## config.mk

```make
export PLATFORM = asap7
export DESIGN_NAME = sat_counter
export DESIGN_NICKNAME = d
export VERILOG_FILES = /design/src/rtl/axis_tb_pkg.sv /design/src/rtl/sat_counter.sv
export SDC_FILE = /design/constraint.sdc
export NUM_CORES = 1
export LEC_CHECK = 0
export BUFFER_PORTS_ARGS = -buffer_cell BUFx2_ASAP7_75t_R
export CORE_ASPECT_RATIO = 2
export CORE_MARGIN = 1.2
export CORE_UTILIZATION = 55
export CORNER = WC
export CTS_BUF_LIST = BUFx4_ASAP7_75t_R BUFx8_ASAP7_75t_R BUFx16f_ASAP7_75t_R
export CTS_CLUSTER_SIZE = 40
export DETAILED_ROUTE_END_ITERATION = 8
export PLACE_DENSITY = 0.9
export SYNTH_ARGS = -nofsm -noshare
export SYNTH_HDL_FRONTEND = slang
export SYNTH_SLANG_ARGS = --single-unit
```

## constraint.sdc

```tcl
# times in ps, capacitances in fF
create_clock -name clk -period 1316 [get_ports clk]
set_input_delay 263.2 -clock clk [delete_from_list [all_inputs] [get_ports clk]]
set_output_delay 263.2 -clock clk [all_outputs]
set_load 5 [all_outputs]
```

## src/rtl/axis_tb_pkg.sv

```systemverilog
// Shared types and helpers for the AXI4-Stream checker slice.
// Holds the FSM state enum, default backpressure masks and a saturating increment.
package axis_tb_pkg;

  typedef enum logic [1:0] {
    IDLE,
    RUN,
    HALT
  } state_t;

  localparam logic [15:0] READY_ALWAYS = 16'hFFFF;
  localparam logic [15:0] READY_HALF   = 16'h5555;
  localparam logic [15:0] READY_SPARSE = 16'h0001;

  localparam int unsigned SAT_MAX_WIDTH = 64;

  // Increment, holding at all-ones for the given width (width <= SAT_MAX_WIDTH).
  function automatic logic [SAT_MAX_WIDTH-1:0] sat_inc(input logic [SAT_MAX_WIDTH-1:0] value,
                                                       input int unsigned width);
    logic [SAT_MAX_WIDTH-1:0] max_val;
    max_val = (width >= SAT_MAX_WIDTH) ? '1 : ((64'd1 << width) - 64'd1);
    return (value >= max_val) ? value : value + 64'd1;
  endfunction

endpackage

```

## src/rtl/sat_counter.sv

```systemverilog
// Saturating event counter with synchronous clear and asynchronous active-low reset.
module sat_counter
  import axis_tb_pkg::*;
#(
  parameter int unsigned CNT_WIDTH = 32
) (
  input  logic                 clk,
  input  logic                 rst_n,
  input  logic                 clear,
  input  logic                 inc,
  output logic [CNT_WIDTH-1:0] count
);

  always_ff @(posedge clk or negedge rst_n) begin
    if (!rst_n) begin
      count <= '0;
    end else if (clear) begin
      count <= '0;
    end else if (inc) begin
      count <= CNT_WIDTH'(sat_inc(SAT_MAX_WIDTH'(count), CNT_WIDTH));
    end
  end

endmodule

```

## asap7_excerpts/config.mk

```make
# From asap7/config.mk (excerpt)
# A value set with ?= is a default, which the design's own settings replace.
export DONT_USE_CELLS          = *x1p*_ASAP7* *xp*_ASAP7*
export DONT_USE_CELLS          += SDF* ICG*
export IO_PLACER_H             ?= M4
export IO_PLACER_V             ?= M5
export PLACE_DENSITY ?= 0.60
export MIN_ROUTING_LAYER       ?= M2
export MIN_CLK_ROUTING_LAYER   ?= M4
export MAX_ROUTING_LAYER       ?= M7
```

## asap7_excerpts/tech.lef

```lef
# From asap7/lef/asap7_tech_1x_201209.lef (excerpt)
LAYER M2
  TYPE ROUTING ;
  DIRECTION HORIZONTAL ;
  WIDTH 0.018 ;
  PITCH 0.045 0.036 ;
END M2
LAYER M3
  TYPE ROUTING ;
  DIRECTION VERTICAL ;
  PITCH 0.036 ;
  WIDTH 0.018 ;
END M3
LAYER M4
  TYPE ROUTING ;
  DIRECTION HORIZONTAL ;
  PITCH 0.048 ;
  WIDTH 0.024 ;
END M4
LAYER M5
  TYPE ROUTING ;
  DIRECTION VERTICAL ;
  PITCH 0.048 ;
  WIDTH 0.024 ;
END M5
LAYER M6
  TYPE ROUTING ;
  DIRECTION HORIZONTAL ;
  PITCH 0.064 ;
  WIDTH 0.032 ;
END M6
LAYER M7
  TYPE ROUTING ;
  DIRECTION VERTICAL ;
  PITCH 0.064 ;
  WIDTH 0.032 ;
  TYPE ROUTING ;
  DIRECTION VERTICAL ;
END M7
# From asap7/lef/asap7sc7p5t_28_R_1x_220121a.lef (excerpt)
SITE asap7sc7p5t
  CLASS CORE ;
  SIZE 0.054 BY 0.270 ;
END asap7sc7p5t
```

## asap7_excerpts/setRC.tcl

```tcl
# From asap7/setRC.tcl (excerpt)
# Resistance in kohm and capacitance in fF, per um of wire. Final timing uses extracted values instead.
set_layer_rc -layer M2 -resistance 4.62311E-02 -capacitance 1.84542E-01
set_layer_rc -layer M3 -resistance 3.63251E-02 -capacitance 1.53955E-01
set_layer_rc -layer M4 -resistance 2.03083E-02 -capacitance 1.89434E-01
set_layer_rc -layer M5 -resistance 1.93005E-02 -capacitance 1.71593E-01
set_layer_rc -layer M6 -resistance 1.18619E-02 -capacitance 1.76146E-01
set_layer_rc -layer M7 -resistance 1.25311E-02 -capacitance 1.47030E-01
set_wire_rc -signal -resistance 3.23151E-02 -capacitance 1.73323E-01
set_wire_rc -clock -resistance 5.13971E-02 -capacitance 1.44549E-01
```

## asap7_excerpts/cells.lib

```liberty
/* Excerpt of the cell library that the flow read, with its values unchanged. It holds, for a
   selection of cell families, the type with the most instances after synthesis of run 1. It also
   covers part of the worst setup path after layout of run 1. Some of that path's arcs have their
   delay table, with only the index points near the path's slews and loads. All files have the units
   and conditions of the first. Other cells, attributes and tables are omitted. */
/* asap7/lib/NLDM/asap7sc7p5t_INVBUF_RVT_SS_nldm_220122.lib.gz */
library (asap7sc7p5t_INVBUF_RVT_SS_nldm_211120) {
  delay_model : table_lookup;
  capacitive_load_unit (1,ff);
  leakage_power_unit : "1pW";
  time_unit : "1ps";
  voltage_unit : "1V";
  nom_temperature : 100;
  nom_voltage : 0.63;
  operating_conditions (PVT_0P63V_100C) {
    process : 1;
    temperature : 100;
    voltage : 0.63;
  }
  lu_table_template (delay_template_7x7_x1) {
    variable_1 : input_net_transition;
    variable_2 : total_output_net_capacitance;
  }
  cell (BUFx2_ASAP7_75t_R) {
    area : 0.0729;
    pin (Y) {
      direction : output;
      function : "A";
      timing () {
        related_pin : "A";
        timing_sense : positive_unate;
        timing_type : combinational;
        cell_rise (delay_template_7x7_x1) {
          index_1 ("160, 320");
          index_2 ("11.52, 23.04");
          values ( \
            "95.437, 132.318", \
            "115.442, 152.355" \
          );
        }
      }
    }
    pin (A) {
      direction : input;
      capacitance : 0.5065;
    }
  }
  cell (INVx1_ASAP7_75t_R) {
    area : 0.04374;
    leakage_power () {
      value : 707.158;
    }
    pin (Y) {
      direction : output;
      function : "!A";
    }
    pin (A) {
      direction : input;
      capacitance : 0.578766;
    }
  }
}
/* asap7/lib/NLDM/asap7sc7p5t_OA_RVT_SS_nldm_211120.lib.gz */
library (asap7sc7p5t_OA_RVT_SS_nldm_211120) {
  lu_table_template (delay_template_7x7_x1) {
    variable_1 : input_net_transition;
    variable_2 : total_output_net_capacitance;
  }
  cell (OA211x2_ASAP7_75t_R) {
    area : 0.11664;
    leakage_power () {
      value : 2244.72;
    }
    pin (Y) {
      direction : output;
      function : "(A1 * B * C) + (A2 * B * C)";
    }
    pin (A1) {
      direction : input;
      capacitance : 0.452518;
    }
    pin (A2) {
      direction : input;
      capacitance : 0.481403;
    }
    pin (B) {
      direction : input;
      capacitance : 0.364942;
    }
    pin (C) {
      direction : input;
      capacitance : 0.375156;
    }
  }
  cell (OAI21x1_ASAP7_75t_R) {
    area : 0.11664;
    pin (Y) {
      direction : output;
      function : "(!A1 * !A2) + (!B)";
      timing () {
        related_pin : "A1";
        timing_sense : negative_unate;
        timing_type : combinational;
        cell_rise (delay_template_7x7_x1) {
          index_1 ("40, 80, 160");
          index_2 ("11.52, 23.04, 46.08");
          values ( \
            "94.6198, 167.424, 312.977", \
            "107.616, 180.421, 324.972", \
            "134.208, 206.731, 351.596" \
          );
        }
      }
    }
    pin (A1) {
      direction : input;
      capacitance : 1.02824;
    }
    pin (A2) {
      direction : input;
      capacitance : 0.874367;
    }
    pin (B) {
      direction : input;
      capacitance : 1.16756;
    }
  }
}
/* asap7/lib/NLDM/asap7sc7p5t_SEQ_RVT_SS_nldm_220123.lib */
library (asap7sc7p5t_SEQ_RVT_SS_nldm_220123) {
  lu_table_template (delay_template_7x7) {
    variable_1 : input_net_transition;
    variable_2 : total_output_net_capacitance;
  }
  cell (DFFASRHQNx1_ASAP7_75t_R) {
    area : 0.37908;
    leakage_power () {
      value : 4004.39;
    }
    pin (QN) {
      direction : output;
      function : "IQN";
      timing () {
        related_pin : "CLK";
        timing_sense : non_unate;
        timing_type : rising_edge;
        cell_fall (delay_template_7x7) {
          index_1 ("20, 40");
          index_2 ("2.88, 5.76, 11.52");
          values ( \
            "109.433, 129.978, 162.66", \
            "116.347, 136.878, 169.595" \
          );
        }
      }
    }
    pin (CLK) {
      direction : input;
      capacitance : 0.433982;
    }
    pin (D) {
      direction : input;
      capacitance : 0.527811;
    }
    pin (RESETN) {
      direction : input;
      capacitance : 0.704025;
    }
    pin (SETN) {
      direction : input;
      capacitance : 1.02641;
    }
    ff (IQN,IQNN) {
      clear : "!SETN";
      clocked_on : "CLK";
      next_state : "!D";
      preset : "!RESETN";
    }
  }
}
/* asap7/lib/NLDM/asap7sc7p5t_SIMPLE_RVT_SS_nldm_211120.lib.gz */
library (asap7sc7p5t_SIMPLE_RVT_SS_nldm_211120) {
  lu_table_template (delay_template_7x7_x1) {
    variable_1 : input_net_transition;
    variable_2 : total_output_net_capacitance;
  }
  cell (AND3x1_ASAP7_75t_R) {
    area : 0.08748;
    pin (Y) {
      direction : output;
      function : "(A * B * C)";
      timing () {
        related_pin : "B";
        timing_sense : positive_unate;
        timing_type : combinational;
        cell_rise (delay_template_7x7_x1) {
          index_1 ("20, 40");
          index_2 ("0.72, 1.44");
          values ( \
            "37.3614, 43.2361", \
            "42.0792, 47.922" \
          );
        }
      }
    }
    pin (A) {
      direction : input;
      capacitance : 0.548668;
    }
    pin (B) {
      direction : input;
      capacitance : 0.511133;
    }
    pin (C) {
      direction : input;
      capacitance : 0.510343;
    }
  }
  cell (OR3x1_ASAP7_75t_R) {
    area : 0.08748;
    leakage_power () {
      value : 1201.74;
    }
    pin (Y) {
      direction : output;
      function : "(A) + (B) + (C)";
    }
    pin (A) {
      direction : input;
      capacitance : 0.549179;
    }
    pin (B) {
      direction : input;
      capacitance : 0.510903;
    }
    pin (C) {
      direction : input;
      capacitance : 0.511424;
    }
  }
  cell (OR4x1_ASAP7_75t_R) {
    area : 0.10206;
    pin (Y) {
      direction : output;
      function : "(A) + (B) + (C) + (D)";
      timing () {
        related_pin : "D";
        timing_sense : positive_unate;
        timing_type : combinational;
        cell_rise (delay_template_7x7_x1) {
          index_1 ("40, 80, 160, 320");
          index_2 ("1.44, 2.88, 5.76");
          values ( \
            "38.0242, 47.602, 66.2856", \
            "47.0199, 56.6244, 75.3798", \
            "59.4139, 68.9977, 87.798", \
            "75.8093, 85.6691, 104.406" \
          );
        }
      }
    }
    pin (A) {
      direction : input;
      capacitance : 0.553988;
    }
    pin (B) {
      direction : input;
      capacitance : 0.50988;
    }
    pin (C) {
      direction : input;
      capacitance : 0.505853;
    }
    pin (D) {
      direction : input;
      capacitance : 0.524946;
    }
  }
}
```

=== Cells and area after synthesis of run 1, for the excerpt's cell types ===
{| class="wikitable"
|+ Instances and area
! cell !! number !! area (µm²)
|-
| INVx1 || 34 || 1.487
|-
| DFFASRHQNx1 || 32 || 12.131
|-
| OR3x1 || 20 || 1.750
|-
| OR4x1 || 18 || 1.837
|-
| OA211x2 || 13 || 1.516
|-
| OAI21x1 || 13 || 1.516
|-
| BUFx2 || 12 || 0.875
|-
| AND3x1 || 7 || 0.612
|-
| other types (14) || 56 || 6.182
|-
| all cells || 205 || 27.906
|}

=== Cell delays on the worst setup path of the routed design of run 1 ===
Loads are pin plus wire capacitance. Wire resistance can move a delay away from a plain table lookup.

* Path type: register to register
* Launch clock arrival: 76.2 ps

{| class="wikitable"
|+ Arcs
! cell !! arc !! edge in and out !! input wire delay (ps) !! input slew (ps) !! load capacitance (fF) !! arc delay (ps) !! arrival at the output (ps)
|-
| DFFASRHQNx1 || CLK->QN || rise->fall || 0.0 || 28.0 || 3.07 || 113.5 || 189.6
|-
| OR5x1 || C->Y || fall->fall || 0.2 || 62.3 || 7.38 || 121.7 || 311.5
|-
| OR4x1 || A->Y || fall->fall || 1.0 || 96.6 || 6.21 || 105.7 || 418.2
|-
| OAI21x1 || A1->Y || fall->rise || 0.8 || 80.3 || 15.46 || 131.9 || 550.9
|-
| BUFx2 || A->Y || rise->rise || 1.5 || 239.1 || 15.37 || 116.5 || 668.9
|-
| OR4x1 || D->Y || rise->rise || 1.5 || 122.2 || 1.56 || 54.3 || 724.7
|-
| AND3x1 || B->Y || rise->rise || 0.1 || 29.8 || 0.64 || 39.0 || 763.8
|}

* Arrival time: 763.9 ps
* Required time: 1,366.6 ps
* Setup slack: 602.7 ps

==> impl_metrics.py, run 1 <==
metrics = {
    "clocking": {
        "clk_pin_slew_ps": 31,
        "cts_max_level": 2,
        "numCtsBuffers": 5,
        "cts_buffer_depth": 2,
        "cts_resized": 0,
        "cts_tree": "done",
        "clock_latency_ps": 79,
        "cts_setup_buffers": 0,
        "cts_num_sinks": 32,
        "cts-root-buf": "BUFx4",
        "ctsHoldBuffers": 0,
    },
    "grt": {
        "grt_pass1_wl_um": 919,
        "grt_max_degree": 33,
        "grt_overflow": 0,
        "grt_pass1_vias": 1944,
        "grt_usage": 0.07643,
    },
    "final_layout": {
        "final_layout_size_suffix_gt1_frac": 0.2636,
        "largest_reg_flops": 32,
        "largest_registers": "count: 32 flops",
        "ff_latch_area_sq_um": 12.13,
        "multiInputGateArea_sq_um": 12.26,
        "areaGrowthSynthToFinish_pct": 17.56,
        "mostFrequentLayoutCell": "BUFx2",
        "antenna_cells": 0,
        "top_register": "count",
        "nets": 261,
        "finalNonFillerCells": 330,
        "mostFrequentLayoutCells": "BUFx2, INVx1, DFFASRHQNx1, TIEHIx1, OR3x1",
        "n_fill_cell": 276,
        "fin_util": 0.6793,
    },
    "floorplan": {
        "die_x_um": 7.436,
        "die-area_sq_um": 92.74,
        "die_h_um": 12.47,
        "start_util": 0.5779,
        "core_area_sq_um": 48.29,
        "rows": 36,
        "pin_count": 36,
    },
    "synth": {
        "synth_seq_cells": 32,
        "ys_seq_area_frac": 0.4347,
        "yosys_warnings": 1,
        "synth-adder-area-share": 0,
        "yosys.area_share.simple": 0.2189,
        "synth_cell_types": 22,
        "synth_comb_area_leader": "simple AND/OR/NAND/NOR gates",
        "synth-xor-area-share": 0.005747,
        "postSynthAreaPerCell_sq_um": 0.1361,
        "synth_area_sq_um": 27.91,
        "synth_compound_area_frac": 0.2147,
        "synth_cells": 205,
    },
    "route": {
        "vias": 2096,
        "drtAntennaViolNets": 0,
        "drt_iter0_drc": 72,
        "wl_m4_um": 47,
        "dr.pass1.iters": 3,
        "post_drt_via_cell_ratio": 6.352,
        "wl_m3_um": 323,
        "routedWlPerCell_um": 1.703,
        "drc_errors": 0,
        "m2Wirelength_um": 167,
        "drt_wl_total_um": 562,
    },
    "sta": {
        "relSlewSlack": 0.2528,
        "finalSetupTns_ps": 0,
        "slew_viol_final": 0,
        "skew_ps": 6.052,
        "post-route-min-period_ps": 713.3,
        "period_share": 0.5420,
        "setup_ws_ps": 602.7,
        "rsz0062_at_grt": "no",
        "clock.fmax_ghz": 1.402,
        "holdWs_ps": 90.81,
        "tightest_slew_ps": 239.1,
        "hold_viol_final": 0,
        "finalSetupViolCount": 0,
    },
    "setup_path": {
        "path_class": "register to register",
        "cp_cell_sequence": "OR5x1, OR4x1, OAI21x1, BUFx2, OR4x1, AND3x1",
        "crit_top_cell": "OR4x1",
        "cp.required_ps": 1367,
        "crit_arrival_ps": 764,
        "crit_path_start_kind": "register",
        "cp_max_fo": 19,
        "cp-end-kind": "register",
        "cpPeakStageDelay_ps": 132,
        "cp_slowest_cell": "OAI21x1",
    },
    "pwr": {
        "internal_power_mw": 0.02086,
        "powerDensity_nw_per_um2": 957.7,
        "clkPwrFrac": 0.482,
        "seq_power_share": 0.404,
        "p_comb_frac": 0.114,
        "p_switching_mw": 0.01021,
        "power.leakage_nw": 341.4,
        "irDropWorstVdd_uv": 946.5,
        "swShare": 0.3251,
    },
    "outcome": {
        "outcome": "completed",
    },
    "placement": {
        "dp_cells": 322,
        "dpl.hpwl_um": 427.2,
        "port_buffers": 35,
        "routabilityCongestion": 0.4936,
        "pre_cts_ws_ps": 615.4,
    },
    "worst_hold_path": {
        "hold_class": "register to register",
    },
    "flow_run": {
        "maxCapViolCount": 0,
    },
}
-- synthesized netlist by cell type --
cell,number,area [sq um]
OR5x1,6,0.6998
OAI21x1,13,1.516
AOI211x1,3,0.5249
AOI221x1,2,0.4082
AND2x2,1,0.08748
OR4x1,18,1.837
AND3x1,7,0.6124
OR3x1,20,1.750
BUFx6f,4,0.5832
BUFx3,6,0.5249
OR2x2,4,0.3499
TIEHIx1,1,0.04374
XNOR2x2,1,0.1604
OA21x2,5,0.5103
NOR3x1,1,0.1604
BUFx2,12,0.8748
AO21x1,8,0.6998
AOI21x1,7,0.8165
DFFASRHQNx1,32,12.13
NOR2x1,7,0.6124
OA211x2,13,1.516
INVx1,34,1.487
-- metrics by stage --
step	power (mW)	area, sq um
after floorplan	0.01593	29.26
after detailed placement	0.01657	32.00
after CTS	0.03153	32.81
final	0.03142	32.81
after global routing	0.03244	32.81
after global placement	0.01656	32.00
-- layout make-up --
type	count	share of cell area
multi-input combinational	116	0.3738
sequential	32	0.3698
timing repair buffer	36	0.08000
tap	72	0.06400
inverter	34	0.04533
tie	32	0.04267
clock buffer	6	0.02089
clock inverter	2	0.003556
-- path summary, 6_finish.rpt --
kind | start | end | slack, ps | depth (start not counted)
max | count[2] | count[17] | 603 | 6
min | count[31] | count[31] | 91 | 1
max reg2reg | count[2] | count[17] | 603 | 6
min reg2reg | count[31] | count[31] | 91 | 1
max in group asynchronous | rst_n | count[13] | 1049 | 1
min in group asynchronous | rst_n | count[24] | 221 | 1
-- power by group through the flow --
stage               clock [mW]  sequential [mW]  combinational [mW]
global placement             0           0.0130             0.00354
detailed placement           0           0.0130             0.00354
global route            0.0160           0.0127             0.00379
finish                  0.0152           0.0127             0.00358
CTS                     0.0153           0.0127             0.00355
floorplan                    0           0.0130             0.00292
-- worst max-delay path, delay by kind of cell (launching register included) --
kind	cells	cell delay (ps)
simple gates	4	321
buf+inv	1	117
compound gates	1	132
flops	1	113
-- routing by layer --
metal	part of all wire	vias to the layer above	GRT usage
M1	-	782	-
M2	0.30	1132	0.1382
M3	0.57	154	0.1795
M4	0.084	28	0.02168
M5	0.044	0	0.02912
M6	0	0	0
M7	0	-	0
-- cell families after synthesis --
kind of cell,Yosys count
DFF,32
AOI/OAI and AO/OA,51
buffers and inverters,56
and+or+nand+nor,64
xor gates and xnor gates,1
other,1
No activity file was read; power rests on OpenSTA's default activity.
==> run 2: changes to the inputs <==
--- a/config.mk
+++ b/config.mk
@@ -5,10 +5,11 @@
 export SDC_FILE = /design/constraint.sdc
 export NUM_CORES = 1
 export LEC_CHECK = 0
+export ABC_AREA = 1
 export BUFFER_PORTS_ARGS = -buffer_cell BUFx2_ASAP7_75t_R
 export CORE_ASPECT_RATIO = 2
 export CORE_MARGIN = 1.2
-export CORE_UTILIZATION = 55
+export CORE_UTILIZATION = 54
 export CORNER = WC
 export CTS_BUF_LIST = BUFx4_ASAP7_75t_R BUFx8_ASAP7_75t_R BUFx16f_ASAP7_75t_R
 export CTS_CLUSTER_SIZE = 40
==> constraint.sdc (replaced) <==
# times in ps, capacitances in fF
create_clock -name clk -period 620 [get_ports clk]
set_input_delay 124 -clock clk [delete_from_list [all_inputs] [get_ports clk]]
set_output_delay 124 -clock clk [all_outputs]
set_load 5 [all_outputs]
==> impl_metrics.py, run 2 <==
metrics = {
    "setup_path": {
        "crit_path_start_kind": "register",
        "rrSetupSlack_ps": 41,
        "cp_max_fo": 22,
        "crit_buf_inv": 1,
        "r2r-start": "count[0]",
        "path_class": "register to register",
        "crit_cells": 8,
        "cpPeakStageDelay_ps": 123,
        "cp_top_family": "simple AND/OR/NAND/NOR gates",
        "cp.required_ps": 664,
        "cp-end-kind": "register",
        "r2r_end": "count[17]",
        "cp_cell_sequence": "NOR2x2, NAND2x2, NOR2x2, NAND2x2, OAI21x1, NAND2x2, INVx2, OAI21x1",
        "reg2regPathDepth": 8,
        "cp_slowest_cell": "DFFASRHQNx1",
        "crit_arrival_ps": 624,
        "startpoint": "count[0]",
        "crit_top_cell": "NAND2x2",
    },
    "final_layout": {
        "nets": 405,
        "areaGrowthSynthToFinish_pct": 16.16,
        "final_layout_size_suffix_gt1_frac": 0.1796,
        "antenna_cells": 0,
        "mostFrequentLayoutCells": "NAND2x1, NOR2x1, INVx1",
        "largest_registers": "count: 32 flops",
        "top_register": "count",
        "largest_reg_flops": 32,
        "mostFrequentLayoutCell": "NAND2x1",
    },
    "sta": {
        "relSlewSlack": 0.3004,
        "hold_viol_final": 0,
        "setup_ws_ps": 40.53,
        "tightest_slew_ps": 223.9,
        "clock.fmax_ghz": 1.726,
        "slew_viol_final": 0,
        "finalSetupTns_ps": 0,
        "skew_ps": 5.200,
        "period_share": 0.9346,
        "finalSetupViolCount": 0,
        "post-route-min-period_ps": 579.5,
        "rsz0062_at_grt": "no",
    },
    "floorplan": {
        "start_util": 0.5524,
        "die_h_um": 14.72,
        "pin_count": 36,
        "core_area_sq_um": 74.14,
        "rows": 45,
        "die-area_sq_um": 125.9,
        "die_x_um": 8.558,
    },
    "placement": {
        "dpl.hpwl_um": 701.5,
        "port_buffers": 35,
        "pre_cts_ws_ps": 47.07,
        "routabilityCongestion": 0.5368,
    },
    "pwr": {
        "power.total_mw": 0.07768,
        "internal_power_mw": 0.04727,
        "p_comb_frac": 0.217,
        "swShare": 0.3854,
        "powerDensity_nw_per_um2": 1633,
        "clkPwrFrac": 0.388,
        "power.leakage_nw": 471.3,
        "seq_power_share": 0.395,
        "irDropWorstVdd_uv": 854.0,
        "p_switching_mw": 0.02994,
    },
    "clocking": {
        "cts_max_level": 2,
        "cts_setup_buffers": 0,
        "cts_tree": "done",
        "cts-root-buf": "BUFx4",
        "numCtsBuffers": 5,
        "ctsHoldBuffers": 0,
        "clock_latency_ps": 80,
        "clk_pin_slew_ps": 32,
        "cts_buffer_depth": 2,
        "cts_num_sinks": 32,
        "cts_resized": 0,
    },
    "synth": {
        "synth_compound_area_frac": 0.1712,
        "yosys.area_share.simple": 0.4379,
        "yosys.area.top_type_share": 0.2962,
        "synth-adder-area-share": 0,
        "postSynthAreaPerCell_sq_um": 0.1223,
        "async_reset_ff_frac": 1.000,
        "yosysTopAreaCell": "DFFASRHQNx1",
        "synth_flop_cell": "DFFASRHQNx1",
        "yosys_warnings": 1,
        "yosys.cell_count.top_type": "NAND2x1",
        "synth_comb_area_leader": "simple AND/OR/NAND/NOR gates",
        "synth-xor-area-share": 0.01566,
        "synth_cell_types": 21,
        "ys_seq_area_frac": 0.2962,
        "synth_seq_cells": 32,
        "synth_cells": 335,
        "netlist_top_cells_area": "DFFASRHQNx1, NAND2x1, OAI21x1",
        "synth.cells.most_frequent": "NAND2x1, NOR2x1, INVx1",
        "synth_area_sq_um": 40.96,
    },
    "route": {
        "drt_wl_total_um": 866,
        "vias": 2934,
        "drt_iter0_drc": 14,
        "routedWlPerCell_um": 1.764,
        "drtAntennaViolNets": 0,
        "dr.pass1.iters": 2,
        "post_drt_via_cell_ratio": 5.976,
        "drc_errors": 0,
    },
    "grt": {
        "grt_pass1_wl_um": 1391,
        "grt_max_degree": 33,
        "grt_overflow": 0,
        "grt_usage": 0.08789,
        "grt_pass1_vias": 2886,
    },
    "flow_run": {
        "maxCapViolCount": 0,
    },
    "worst_hold_path": {
        "hold_class": "input port to asynchronous set/reset pin",
    },
    "outcome": {
        "outcome": "completed",
    },
}
==> run 2: cell types whose count changed after synthesis, moves of 8 or more <==
cell,change
OA211x2,-13
OR3x1,-15
NAND2x1,+66
OR4x1,-18
INVx1,+15
AO21x1,-8
NOR2x1,+50
OAI21x1,+30
NAND3x1,+31
==> run 2: worst max-delay path by stage <==
stage | to | slack (ps)
final | count[17] | 41
after global routing | count[17] | 14
after CTS | count[11] | 43
after detailed placement | count[11] | 47
after global placement | count[29] | 63
after floorplan | count[11] | 114
==> run 2: layout make-up <==
| class | instances | area, sq um |
|---|---|---|
| multi-input cells | 240 | 25.59 |
| repair buffers | 40 | 2.931 |
| tie cells | 32 | 1.400 |
| well taps | 90 | 2.624 |
| flip-flops and latches | 32 | 12.13 |
| clock inverters | 1 | 0.05832 |
| inverters | 50 | 2.231 |
| clock buffers | 6 | 0.6124 |
| fillers | 404 | 26.56 |
==> run 2: metal layers <==
layer / vias to the layer above / global-route usage / wire [um]
M1: 1141 / - / -
M2: 1614 / 0.1388 / 236
M3: 151 / 0.2342 / 545
M4: 28 / 0.01554 / 54
M5: 0 / 0.02772 / 29
M6: 0 / 0 / 0
M7: - / 0 / 0
==> run 2: kinds of logic after synthesis <==
logic type / count (synthesis)
AO/OA/AOI/OAI: 61
XOR/XNOR: 4
buffers and inverters: 62
flip-flops: 32
other: 1
AND/OR/NAND/NOR: 175
==> run 2: worst reg2reg max path: stages (launching register included) <==
cell and delay, ps:
DFFASRHQNx1 123, NOR2x2 49, NAND2x2 47, NOR2x2 48, NAND2x2 54, OAI21x1 41
NAND2x2 45, INVx2 92, OAI21x1 46
==> run 2: through the flow <==
step / cell area [sq um] / util / hold slack [ps] / std cells
finish: 47.57 / 0.6417 / 86.09 / 491
global route: 47.57 / 0.6417 / 88.28 / 491
CTS: 47.57 / 0.6417 / 85.88 / 491
detailed placement: 46.90 / 0.6326 / 100.5 / 484
global placement: 46.90 / 0.6326 / 96.96 / 484
floorplan: 42.31 / - / 93.96 / 366
==> run 2: power groups by stage <==
| stage | registers [mW] | logic [mW] | clock network (mW) |
|---|---|---|---|
| 6_report | 0.0307 | 0.0168 | 0.0302 |
| 5_1_grt | 0.0307 | 0.0175 | 0.0318 |
| 4_1_cts | 0.0307 | 0.0168 | 0.0302 |
| 3_5_place_dp | 0.0314 | 0.0167 | 0 |
| 3_3_place_gp | 0.0314 | 0.0166 | 0 |
| 2_1_floorplan | 0.0314 | 0.0133 | 0 |
==> run 3: changes to the inputs <==
==> constraint.sdc (replaced) <==
# times in ps, capacitances in fF
create_clock -name clk -period 530 [get_ports clk]
set_input_delay 106 -clock clk [delete_from_list [all_inputs] [get_ports clk]]
set_output_delay 106 -clock clk [all_outputs]
set_load 5 [all_outputs]
==> impl_metrics.py, run 3 (same netlist as run 2, synthesis figures left out) <==
metrics = {
    "final_layout": {
        "top_register": "count",
        "mostFrequentLayoutCell": "NAND2x1",
        "antenna_cells": 0,
        "final_layout_size_suffix_gt1_frac": 0.2129,
        "largest_registers": "count: 32 flops",
        "fin_util": 0.6594,
        "n_fill_cell": 403,
        "areaGrowthSynthToFinish_pct": 19.37,
        "mostFrequentLayoutCells": "NAND2x1, NOR2x1, BUFx2",
        "finalNonFillerCells": 508,
        "nets": 422,
        "largest_reg_flops": 32,
    },
    "setup_path": {
        "cp_max_fo": 22,
        "cp_cell_sequence": "NOR2x1, NAND2x1, NOR2x1, NAND2x1, OAI21x1, NAND2x2, INVx2, OAI21x1",
        "crit_arrival_ps": 550,
        "rrSetupSlack_ps": 24,
        "cp.required_ps": 574,
        "cp_slowest_cell": "DFFASRHQNx1",
        "cpPeakStageDelay_ps": 117,
        "path_class": "register to register",
        "reg2regPathDepth": 8,
        "cp-end-kind": "register",
        "crit_path_start_kind": "register",
        "r2r_end": "count[8]",
        "r2r-start": "count[24]",
    },
    "placement": {
        "routabilityCongestion": 0.5108,
        "dpl.hpwl_um": 719.7,
        "port_buffers": 35,
        "dp_cells": 501,
    },
    "clocking": {
        "ctsHoldBuffers": 0,
        "cts-root-buf": "BUFx4",
        "cts_num_sinks": 32,
        "cts_max_level": 2,
        "cts_resized": 0,
        "cts_buffer_depth": 2,
        "cts_tree": "done",
        "clock_latency_ps": 80,
        "cts_setup_buffers": 0,
        "clk_pin_slew_ps": 31,
        "numCtsBuffers": 5,
    },
    "grt": {
        "grt_usage": 0.08996,
        "grt_pass1_wl_um": 1423,
        "grt_max_degree": 33,
        "grt_overflow": 0,
        "grt_pass1_vias": 2975,
    },
    "route": {
        "drc_errors": 0,
        "drt_wl_total_um": 895,
        "post_drt_via_cell_ratio": 6.106,
        "dr.pass1.iters": 3,
        "vias": 3102,
        "routedWlPerCell_um": 1.762,
        "drt_iter0_drc": 19,
        "drtAntennaViolNets": 0,
    },
    "floorplan": {
        "core_area_sq_um": 74.14,
        "start_util": 0.5524,
        "pin_count": 36,
        "rows": 45,
        "die-area_sq_um": 125.9,
        "die_x_um": 8.558,
        "die_h_um": 14.72,
    },
    "pwr": {
        "power.leakage_nw": 497.3,
        "power.total_mw": 0.09156,
        "powerDensity_nw_per_um2": 1873,
        "irDropWorstVdd_uv": 652.2,
    },
    "sta": {
        "relSlewSlack": 0.2927,
        "hold_viol_final": 0,
        "post-route-min-period_ps": 506.3,
        "finalSetupViolCount": 0,
        "period_share": 0.9552,
        "clock.fmax_ghz": 1.975,
        "tightest_slew_ps": 226.3,
        "skew_ps": 5.854,
        "slew_viol_final": 0,
        "finalSetupTns_ps": 0,
        "rsz0062_at_grt": "no",
    },
    "outcome": {
        "outcome": "completed",
    },
    "worst_hold_path": {
        "hold_class": "input port to asynchronous set/reset pin",
    },
    "flow_run": {
        "maxCapViolCount": 0,
    },
}
run 3: final cells by class:
class	instances	area, sq um	area share
clock buffer	6	0.6124	0.01253
tap	90	2.624	0.05368
tie	32	1.400	0.02863
timing repair buffer	57	4.243	0.08679
multi-input combinational	240	25.59	0.5234
clock inverter	1	0.05832	0.001193
inverter	50	2.231	0.04563
sequential	32	12.13	0.2481
run 3: critical path, delay by kind of cell, from the launching register on:
kind	cells	cell delay, ps
AO/OA/AOI/OAI	2	78
flip-flops	1	117
buffers and inverters	1	84
AND/OR/NAND/NOR	5	188
run 3: how the worst max path moves through the flow:
stage / startpoint / to / cells past startpoint
after floorplan: count[0] / count[11] / 9
after global placement: count[24] / count[11] / 8
after detailed placement: count[24] / count[29] / 8
after CTS: count[24] / count[18] / 8
after global routing: count[24] / count[20] / 8
final: count[24] / count[8] / 8
run 3: where the power goes:
| part | total, mW | switching [mW] | leakage [nW] | internal, mW |
|---|---|---|---|---|
| sequential | 0.0353 | 0.00128 | 60.1 | 0.0339 |
| combinational | 0.0210 | 0.0149 | 427 | 0.00564 |
| clock | 0.0353 | 0.0190 | 10.6 | 0.0163 |
run 3: layer usage:
| layer | vias up | global-route usage | wire, um |
|---|---|---|---|
| M1 | 1175 | - | - |
| M6 | 0 | 0 | 0 |
| M5 | 0 | 0.03540 | 40 |
| M4 | 36 | 0.01395 | 58 |
| M7 | - | 0 | 0 |
| M3 | 175 | 0.2293 | 551 |
| M2 | 1716 | 0.1500 | 244 |
run 3: stage by stage:
stage               hold slack (ps)  cell area, sq um  setup slack [ps]
finish                        67.87             48.89             23.74
global route                  71.41             48.89             9.758
CTS                           69.61             48.89             29.72
detailed placement            98.93             48.22             32.70
global placement              97.77             48.22             46.17
floorplan                     77.75             42.31             24.12
